[src/rtl/dpa_scheduler.sv]
// Wavefront 4x4 allocator with per-row packet locks and a rotating
// diagonal priority origin.
module dpa_scheduler (
  input  logic        clk,
  input  logic        rst,
  input  logic        en,
  input  logic [15:0] req,
  input  logic [3:0]  tail,
  output logic [15:0] grant,
  output logic        grant_valid,
  output logic [3:0]  ptr
);

  logic [15:0] grant_q, grant_d;
  logic [15:0] retain_d, new_d;
  logic        valid_q, valid_d;
  logic [3:0]  ptr_q, ptr_d;
  logic [3:0]  row_busy, col_busy;
  logic [1:0]  r_idx, c_idx;

  always_comb begin
    retain_d = '0;
    new_d    = '0;
    row_busy = '0;
    col_busy = '0;
    r_idx    = '0;
    c_idx    = '0;

    for (int i = 0; i < 4; i++) begin
      for (int j = 0; j < 4; j++) begin
        if (grant_q[4*i+j] && req[4*i+j] && !tail[i]) begin
          retain_d[4*i+j] = 1'b1;
          row_busy[i]     = 1'b1;
          col_busy[j]     = 1'b1;
        end
      end
    end

    // Loops run in rotated coordinates; wave d holds cells with r'+c' == d.
    if (en) begin
      for (int d = 0; d < 7; d++) begin
        for (int rp = 0; rp < 4; rp++) begin
          if ((d - rp) >= 0 && (d - rp) <= 3) begin
            r_idx = 2'(rp) + ptr_q[3:2];
            c_idx = 2'(d - rp) + ptr_q[1:0];
            if (req[{r_idx, c_idx}] && !row_busy[r_idx] && !col_busy[c_idx]) begin
              new_d[{r_idx, c_idx}] = 1'b1;
              row_busy[r_idx]       = 1'b1;
              col_busy[c_idx]       = 1'b1;
            end
          end
        end
      end
    end

    grant_d = retain_d | new_d;
    valid_d = |grant_d;
    ptr_d   = (|new_d) ? ptr_q + 4'd1 : ptr_q;
  end

  always_ff @(posedge clk) begin
    if (rst) begin
      grant_q <= '0;
      valid_q <= 1'b0;
      ptr_q   <= '0;
    end else begin
      grant_q <= grant_d;
      valid_q <= valid_d;
      ptr_q   <= ptr_d;
    end
  end

  assign grant       = grant_q;
  assign grant_valid = valid_q;
  assign ptr         = ptr_q;

endmodule

[config.mk]
export PLATFORM = asap7
export DESIGN_NAME = dpa_scheduler
export DESIGN_NICKNAME = d
export VERILOG_FILES = /design/src/rtl/dpa_scheduler.sv
export SDC_FILE = /design/constraint.sdc
export NUM_CORES = 1
export LEC_CHECK = 0
export ABC_AREA = 1
export BUFFER_PORTS_ARGS = -buffer_cell BUFx4_ASAP7_75t_R
export CAP_MARGIN = 40
export CELL_PAD_IN_SITES_DETAIL_PLACEMENT = 1
export CELL_PAD_IN_SITES_GLOBAL_PLACEMENT = 2
export CORE_ASPECT_RATIO = 1.2
export CORE_MARGIN = 3
export CORE_UTILIZATION = 43
export CORNER = TC
export CTS_CLUSTER_SIZE = 40
export DETAILED_ROUTE_END_ITERATION = 10
export GPL_TIMING_DRIVEN = 0
export PLACE_DENSITY_LB_ADDON = 0.1
export SETUP_SLACK_MARGIN = 2.0
export SLEW_MARGIN = 15
export SYNTH_ARGS = -nofsm -noshare
export SYNTH_HDL_FRONTEND = slang
export SYNTH_SLANG_ARGS = --single-unit
[constraint.sdc]
# times in ps, capacitances in fF
create_clock -name clk -period 1400 [get_ports clk]
set_input_delay 0 -clock clk [delete_from_list [all_inputs] [get_ports clk]]
set_output_delay 0 -clock clk [all_outputs]
set_load 0.5 [all_outputs]
==> flow_summary_export.csv, run 1 <==
group,metric,value,unit
grt,grt_overflow,0,
worst_hold_path,hold_path.class,"primary input to flip-flop",
setup_path,critical-path-top-delay-family,"simple AND/OR/NAND/NOR gates",
yosys,syn-num-nets,1259,
detailed_routing,vias_per_cell,7.72,
yosys,syn_area,131,um2
floorplanning,chipWidth,21.9,um
floorplanning,rows,69,
clock_tree,cts_buffer_depth,2,
timing,post-route-min-period,976,ps
place,gp_congestion,0.620,
final_layout,diodes,0,
detailed_routing,drc,0,
setup_path,required,1442,ps
outcome,status,"complete, no violations",
floorplanning,io_pins,44,
yosys,avgSynthCellArea,0.106,um2
setup_path,crit_buf_inv,6,
yosys,ys_types,44,
timing,setup_viol,0,
setup_path,slowest_delay,58,ps
floorplanning,fp.dieArea,550,um2
timing,rsz0062_at_grt,"no",
place,dpl.hpwl,3.69,mm
detailed_routing,ant_nets,0,
clock_tree,postCtsSetupBuffers,0,
grt,grtUsageTotal,9.20,%
clock_tree,clock_latency,52,ps
floorplanning,die_y,25.1,um
grt,grt_pass1_wl,6.33,mm
clock_tree,cts_root_buf,"BUFx4",
final_layout,stdcell_count,1424,
yosys,synthTopCellsByArea,"OAI21x1 (15%), NOR2x1 (12%), NAND2x1 (12%)",
grt,first_global_vias,10200,
setup_path,crit_path_end_kind,"flip-flop",
timing,fmax,1020,MHz
timing,clock_skew,2.93,ps
final_layout,fin_nets,1310,
setup_path,worstPathArrival,1018,ps
detailed_routing,first_pass_iters,4,
detailed_routing,drtIter0Drc,123,
place,placed_cells,1411,
detailed_routing,wl_m2,1.61,mm
final_layout,layout-area-overhead-vs-synth,6.75,%
timing,tns,0,ps
yosys,synth_top_flop_cell,"DFFHQNx1",
timing,fin_hold_ws,10.5,ps
timing,worst_pin_slew,112,ps
final_layout,regArea,6.12,um2
clock_tree,cts_tree,"built",
timing,finalHoldViolCount,0,
clock_tree,path_clk_slew,23,ps
grt,grt_max_degree,12,
detailed_routing,wl_per_cell,3.06,um
final_layout,multi_input_area,110,um2
yosys,yosysTopAreaCellShare,14.5,%
detailed_routing,m4_length,341,um
clock_tree,numCtsBuffers,3,
flow_run,maxCapViolCount,0,
timing,relSlewSlack,65.0,%
floorplanning,initial_core_util,44.2,%
final_layout,nFillCells,2244,
final_layout,drive_above_1_share,22.9,%
setup_path,cp_max_fo,10,
final_layout,utilization,47.2,%
yosys,synthArstFlopShare,0,%
yosys,yosysSeqAreaShare,4.68,%
clock_tree,cts_resized,0,
yosys,yosysMostFrequentCell,"NOR2x1",
setup_path,slowest_stage,"DFFHQNx1",
detailed_routing,drt-total-wl,4.36,mm
timing,finalMaxSlewViolations,0,
clock_tree,clock-sinks,21,
clock_tree,cts_max_level,1,
floorplanning,core_area,296,um2
yosys,synth-seq-cells,21,
yosys,syn_inst,1236,
yosys,synth_area_leader_cell,"OAI21x1",
yosys,synthTopCellsByCount,"NOR2x1 (183), NAND2x1 (177), OAI21x1 (163)",
setup_path,crit_path_start_kind,"flip-flop",
place,port_buffers,37,
setup_path,path_class,"flip-flop to flip-flop",
timing,timing.final.crit_share,69.7,%
yosys,yosysWarnings,1,
detailed_routing,dr_wl_m3,2.35,mm
detailed_routing,dr_total_vias,11000,
routing by layer:
metal / global-route usage (%) / up-vias / share of wire [%]
M3: 21.0 / 469 / 54
M7: 0 / - / 0
M5: 0.812 / 0 / 1.3
M1: - / 4191 / -
M6: 0 / 0 / 0
M4: 2.33 / 43 / 7.8
M2: 19.5 / 6293 / 37
per-stage QoR:
step                      setup WS [ps]  cell area, um2
after floorplan                     552             131
after global placement              434             139
after detailed placement            433             139
after CTS                           434             140
after global routing                383             140
final                               424             140
sequential cells by signal (all words and copies together) (netlist names):
register     cells
grant           16
ptr              4
grant_valid      1
cell type report:
cell class	instances	share of cell area, %
well taps	138	2.88
clock buffers	4	0.271
inverters	143	4.88
flip-flops and latches	21	4.38
plain buffers	71	5.51
multi-input cells	1001	78.9
repair buffers	46	3.17
timing repair:
item,CTS,global route
hold endpoints to repair,9,0
hold buffers,9,0
setup endpoints to repair,0,0
cell usage in the layout, fill, tap and decap left out, types with 5 or more instances in the layout:
| cell | netlist | layout |
|---|---|---|
| BUFx4 | 1 | 41 |
| NAND2x1 | 177 | 177 |
| OR3x1 | 19 | 19 |
| BUFx2 | 31 | 41 |
| INVx1 | 117 | 117 |
| NAND3x2 | 7 | 7 |
| BUFx6f | 18 | 18 |
| NAND2x2 | 15 | 15 |
| AO32x1 | 11 | 11 |
| OAI21x1 | 163 | 163 |
| AOI22x1 | 5 | 5 |
| AOI21x1 | 105 | 105 |
| AO21x1 | 51 | 51 |
| DFFHQNx1 | 21 | 21 |
| NOR2x1 | 183 | 183 |
| AOI211x1 | 17 | 17 |
| NOR3x1 | 49 | 49 |
| BUFx3 | 11 | 11 |
| AND3x1 | 13 | 13 |
| BUFx4f | 5 | 5 |
| INVx2 | 19 | 19 |
| AOI221x1 | 7 | 7 |
| NAND3x1 | 40 | 40 |
| AND2x2 | 71 | 71 |
| AO221x1 | 6 | 6 |
| NOR2x2 | 26 | 26 |
| OA21x2 | 17 | 17 |
path summary, 6_finish.rpt:
kind,slack (ps),startpoint,end,cells past startpoint
max reg2reg,424,ptr[0],ptr[2],35
max,424,ptr[0],ptr[2],35
min reg2reg,105,grant[14],grant[14],4
min,11,rst,grant[0],5
worst min-delay path, stage by stage:
cell and delay, ps:
BUFx2 13, BUFx2 15, BUFx2 17, INVx1 11, AND2x2 21
cell families (layout without fill, tap and decap cells):
| logic type | Yosys count | count (layout) | synth area share [%] |
|---|---|---|---|
| flops | 21 | 21 | 4.68 |
| buf+inv | 214 | 264 | 11.1 |
| simple gates | 609 | 609 | 48.9 |
| compound gates | 389 | 389 | 35.0 |
| xor+xnor | 3 | 3 | 0.368 |
Power of run 1 is not shown: default switching activity piles up to over one toggle a cycle in this logic, so the estimate is an artifact.
==> inputs of run 2 (changes only) <==
Settings changed: CORE_UTILIZATION 43 to 36.
Clock period 1400 ps to 866 ps, I/O delays scaled along.
==> flow_summary_export.csv, run 2 (synthesis gave the netlist of run 1 again) <==
group,metric,value,unit
outcome,status,"finished with violations",
outcome,violations,"setup timing",
setup_path,crit_top_cell,"OAI21x1",
grt,grt_pass1_wl,6.77,mm
clock_tree,clock_latency,53,ps
worst_hold_path,min_to,"grant_valid",
grt,grt_max_degree,13,
setup_path,crit_path_start_kind,"flip-flop",
timing,finalMaxSlewViolations,0,
detailed_routing,dr_total_vias,11300,
timing,post-route-min-period,901,ps
floorplanning,chipWidth,23.4,um
setup_path,cp_max_fo,11,
timing,relSlewSlack,72.0,%
floorplanning,die_y,26.9,um
setup_path,slowest_delay,57,ps
setup_path,crit_path_end_kind,"flip-flop",
clock_tree,path_clk_slew,25,ps
final_layout,fin_nets,1401,
timing,setup_viol,5,
clock_tree,clock-sinks,21,
detailed_routing,vias_per_cell,7.39,
clock_tree,cts_max_level,1,
detailed_routing,drc,0,
grt,first_global_vias,10500,
timing,fin_ws,-35.4,ps
timing,fmax,1110,MHz
detailed_routing,ant_nets,0,
worst_hold_path,worstHoldStart,"rst",
floorplanning,initial_core_util,36.8,%
setup_path,critical-path-top-delay-family,"simple AND/OR/NAND/NOR gates",
timing,timing.final.crit_share,104,%
setup_path,r2r-start,"ptr[0]",
floorplanning,fp.dieArea,629,um2
clock_tree,cts_tree,"built",
setup_path,reg2reg_slack,-35,ps
final_layout,diodes,0,
floorplanning,rows,76,
setup_path,required,908,ps
grt,grtUsageTotal,8.72,%
timing,clock_skew,2.48,ps
final_layout,largest_reg_flops,16,
final_layout,nFillCells,2529,
place,port_buffers,37,
final_layout,final_cell_mix,"NOR2x1 (174), NAND2x1 (171), OAI21x1 (163)",
detailed_routing,drtIter0Drc,101,
worst_hold_path,hold_path.class,"primary input to flip-flop",
final_layout,drive_above_1_share,29.8,%
final_layout,utilization,42.4,%
place,dpl.hpwl,3.95,mm
setup_path,worstPathArrival,944,ps
clock_tree,cts_root_buf,"BUFx4",
flow_run,maxCapViolCount,0,
place,gp_congestion,0.605,
detailed_routing,wl_per_cell,3.11,um
worst_hold_path,whs_path_depth,4,
setup_path,r2r_end,"ptr[3]",
setup_path,path_class,"flip-flop to flip-flop",
floorplanning,io_pins,44,
detailed_routing,drt-total-wl,4.76,mm
setup_path,rr_worst_depth,39,
clock_tree,cts_buffer_depth,2,
setup_path,slowest_stage,"DFFHQNx1",
timing,rsz0062_at_grt,"yes",
final_layout,layout_commonest_cell,"NOR2x1",
final_layout,layout-area-overhead-vs-synth,15.2,%
timing,finalHoldViolCount,0,
detailed_routing,first_pass_iters,3,
floorplanning,core_area,356,um2
timing,worst_pin_slew,89.5,ps
clock_tree,numCtsBuffers,3,
setup_path,crit_buf_inv,8,
grt,grt_overflow,0,
## run 2: cell types whose count changed in the layout (fill, tap and decap cells not counted), moves of 2 or more
cell     before  now
BUFx3        11   86
BUFx6f       18   34
NOR2x1      183  174
NOR2x2       26   35
NAND2x2      15   22
INVx1       117  111
INVx2        19   25
NAND2x1     177  171
BUFx2        41   38
NOR3x1       49   47
NOR3x2        1    3
## run 2: what timing repair did
action,4_1_cts,5_1_grt
pin swaps,44,32
gates resized for setup,33,13
setup endpoints to repair,21,21
setup buffers,61,26
gates cloned,3,1
hold buffers,9,0
endpoints found under the hold margin,8,0
## run 2: worst reg2reg max path: cells and delay by family (launching register included)
kind | cells | stage delay (ps)
compound gates | 14 | 275
buf+inv | 8 | 205
flops | 1 | 57
simple gates | 17 | 354
## run 2: worst max-delay path by stage
stage,start,end,slack [ps],cells past startpoint
after floorplan,ptr[0],ptr[0],18,36
after detailed placement,ptr[0],ptr[0],-121,35
final,ptr[0],ptr[3],-35,39
after global placement,ptr[0],ptr[1],-119,35
after CTS,ptr[0],ptr[3],-32,39
after global routing,ptr[0],ptr[0],-73,38
## run 2: layout make-up
| cell class | instances | area (um2) | share of cell area, % |
|---|---|---|---|
| sequential | 21 | 6.12 | 4.06 |
| tap | 152 | 4.43 | 2.94 |
| multi-input combinational | 1002 | 112 | 74.1 |
| clock buffer | 4 | 0.510 | 0.339 |
| inverter | 143 | 6.90 | 4.58 |
| timing repair buffer | 136 | 13.1 | 8.67 |
| buffer | 71 | 8.08 | 5.36 |
## run 2: layer usage
| metal | GRT usage [%] | wire, um | vias up |
|---|---|---|---|
| M2 | 18.1 | 1780 | 6500 |
| M4 | 1.81 | 297 | 29 |
| M5 | 0.629 | 48 | 0 |
| M1 | - | - | 4372 |
| M6 | 0 | 0 | 0 |
| M3 | 20.8 | 2630 | 399 |
| M7 | 0 | 0 | - |
## run 2: stage by stage
stage               instance area [um2]  hold slack (ps)  TNS [ps]  worst slack (ps)  cells
CTS                                 148             4.60      -154             -32.1   1502
finish                              151             3.89      -170             -35.4   1529
global placement                    139             35.3     -1480              -119   1425
floorplan                           131             18.4         0              17.6   1236
global route                        151             7.19      -683             -73.4   1529
detailed placement                  139             34.9     -1511              -121   1425
Power of run 2 is left out for the same reason.
==> inputs of run 3 (changes only) <==
Settings changed: ABC_CLOCK_PERIOD_IN_PS from default to 866, PLACE_DENSITY from default to 0.8, PLACE_DENSITY_LB_ADDON 0.1 to default.
==> flow_summary_export.csv, run 3 (synthesis gave the netlist of run 1 again) <==
group,metric,value,unit
outcome,status,"finished with violations",
detailed_routing,dr_wl_m3,2.35,mm
floorplanning,core_area,356,um2
timing,finalHoldViolCount,0,
detailed_routing,first_pass_iters,4,
setup_path,required,908,ps
floorplanning,initial_core_util,36.8,%
outcome,violations,"setup timing",
clock_tree,cts_root_buf,"BUFx4",
setup_path,crit_path_end_kind,"flip-flop",
place,dpl.hpwl,3.66,mm
timing,post-route-min-period,906,ps
timing,worst_pin_slew,86.9,ps
timing,clock_skew,3.23,ps
detailed_routing,drtIter0Drc,158,
setup_path,cp_max_fo,10,
clock_tree,clock-sinks,21,
clock_tree,clock_latency,53,ps
setup_path,slowest_stage,"DFFHQNx1",
detailed_routing,m4_length,351,um
detailed_routing,wl_m2,1.64,mm
final_layout,final_cell_mix,"NOR2x1 (174), NAND2x1 (171), OAI21x1 (163)",
worst_hold_path,hold_path.class,"primary input to flip-flop",
detailed_routing,ant_nets,0,
timing,fin_hold_ws,2.98,ps
timing,fin_ws,-40.1,ps
clock_tree,cts_buffer_depth,2,
grt,grtUsageTotal,8.13,%
setup_path,critical-path-top-delay-family,"simple AND/OR/NAND/NOR gates",
detailed_routing,wl_per_cell,2.89,um
grt,grt_overflow,0,
timing,setup_viol,8,
clock_tree,path_clk_slew,24,ps
grt,grt_pass1_wl,6.45,mm
place,gp_congestion,0.620,
final_layout,diodes,0,
final_layout,fin_nets,1402,
timing,rsz0062_at_grt,"yes",
timing,timing.final.crit_share,105,%
setup_path,crit_top_cell,"NAND2x1",
final_layout,layout-area-overhead-vs-synth,15.1,%
final_layout,stdcell_count,1530,
floorplanning,die_y,26.9,um
floorplanning,fp.dieArea,629,um2
final_layout,nFillCells,2480,
flow_run,maxCapViolCount,0,
setup_path,slowest_delay,57,ps
floorplanning,rows,76,
timing,relSlewSlack,72.8,%
final_layout,drive_above_1_share,29.7,%
floorplanning,io_pins,44,
final_layout,utilization,42.3,%
floorplanning,chipWidth,23.4,um
final_layout,layout_commonest_cell,"NOR2x1",
detailed_routing,vias_per_cell,7.51,
grt,first_global_vias,10600,
detailed_routing,dr_total_vias,11500,
place,port_buffers,37,
setup_path,crit_buf_inv,6,
final_layout,largest_reg_flops,16,
setup_path,crit_path_start_kind,"flip-flop",
clock_tree,cts_max_level,1,
place,placed_cells,1425,
clock_tree,cts_tree,"built",
setup_path,path_class,"flip-flop to flip-flop",
clock_tree,numCtsBuffers,3,
setup_path,worstPathArrival,948,ps
timing,finalMaxSlewViolations,0,
detailed_routing,drt-total-wl,4.42,mm
grt,grt_max_degree,12,
detailed_routing,drc,0,
timing,fmax,1100,MHz
==> run 3: cell count changes in the layout (fill, tap and decap cells not counted) <==
cell	before	now
BUFx6f	34	38
NAND2x2	22	21
INVx1	111	113
BUFx4f	5	3
INVx4	3	2
BUFx2	38	40
BUFx10	1	0
BUFx12f	5	4
INVx2	25	23
INVx5	1	2
==> run 3: timing repair <==
item	CTS	global route
resized for setup	35	8
endpoints found under the hold margin	8	0
gates cloned	0	1
pin swaps	47	45
endpoints found under the setup margin	21	21
setup buffers	69	21
hold buffers	10	0
==> run 3: per-layer routing <==
layer  vias up  part of all wire, %  track usage [%]
M1        4372                    -                -
M2        6528                   37             17.4
M3         533                   53             18.5
M4          58                  7.9             1.89
M5           0                  1.7            0.891
M6           0                    0                0
M7           -                    0                0
==> run 3: per-stage QoR <==
step                setup TNS [ps]  setup slack [ps]  area (um2)
floorplan                        0              17.6         131
global placement             -1127              -100         139
detailed placement           -1167              -103         139
CTS                           -157             -32.2         148
global route                  -713             -74.2         151
finish                        -214             -40.1         151
==> run 3: final timing paths <==
path | startpoint | to | slack [ps] | cells after the start
max | ptr[0] | ptr[1] | -40 | 37
min | req[14] | grant[14] | 3 | 3
max reg2reg | ptr[0] | ptr[1] | -40 | 37
min reg2reg | grant[14] | grant[14] | 88 | 3
==> run 3: layout make-up <==
type | instances | area [um2] | area share, %
Clock buffer | 4 | 0.379 | 0.252
Inverter | 143 | 6.88 | 4.57
Buffer | 71 | 8.11 | 5.38
Timing Repair Buffer | 138 | 13.2 | 8.76
Multi-Input combinational cell | 1001 | 111 | 74.0
Sequential cell | 21 | 6.12 | 4.07
Tap cell | 152 | 4.43 | 2.94
==> run 3: tightest hold or removal path, delay by kind of cell <==
kind	cells	cell delay, ps
buf+inv	1	27
simple gates	1	28
compound gates	1	14
Power of run 3 is left out for the same reason.
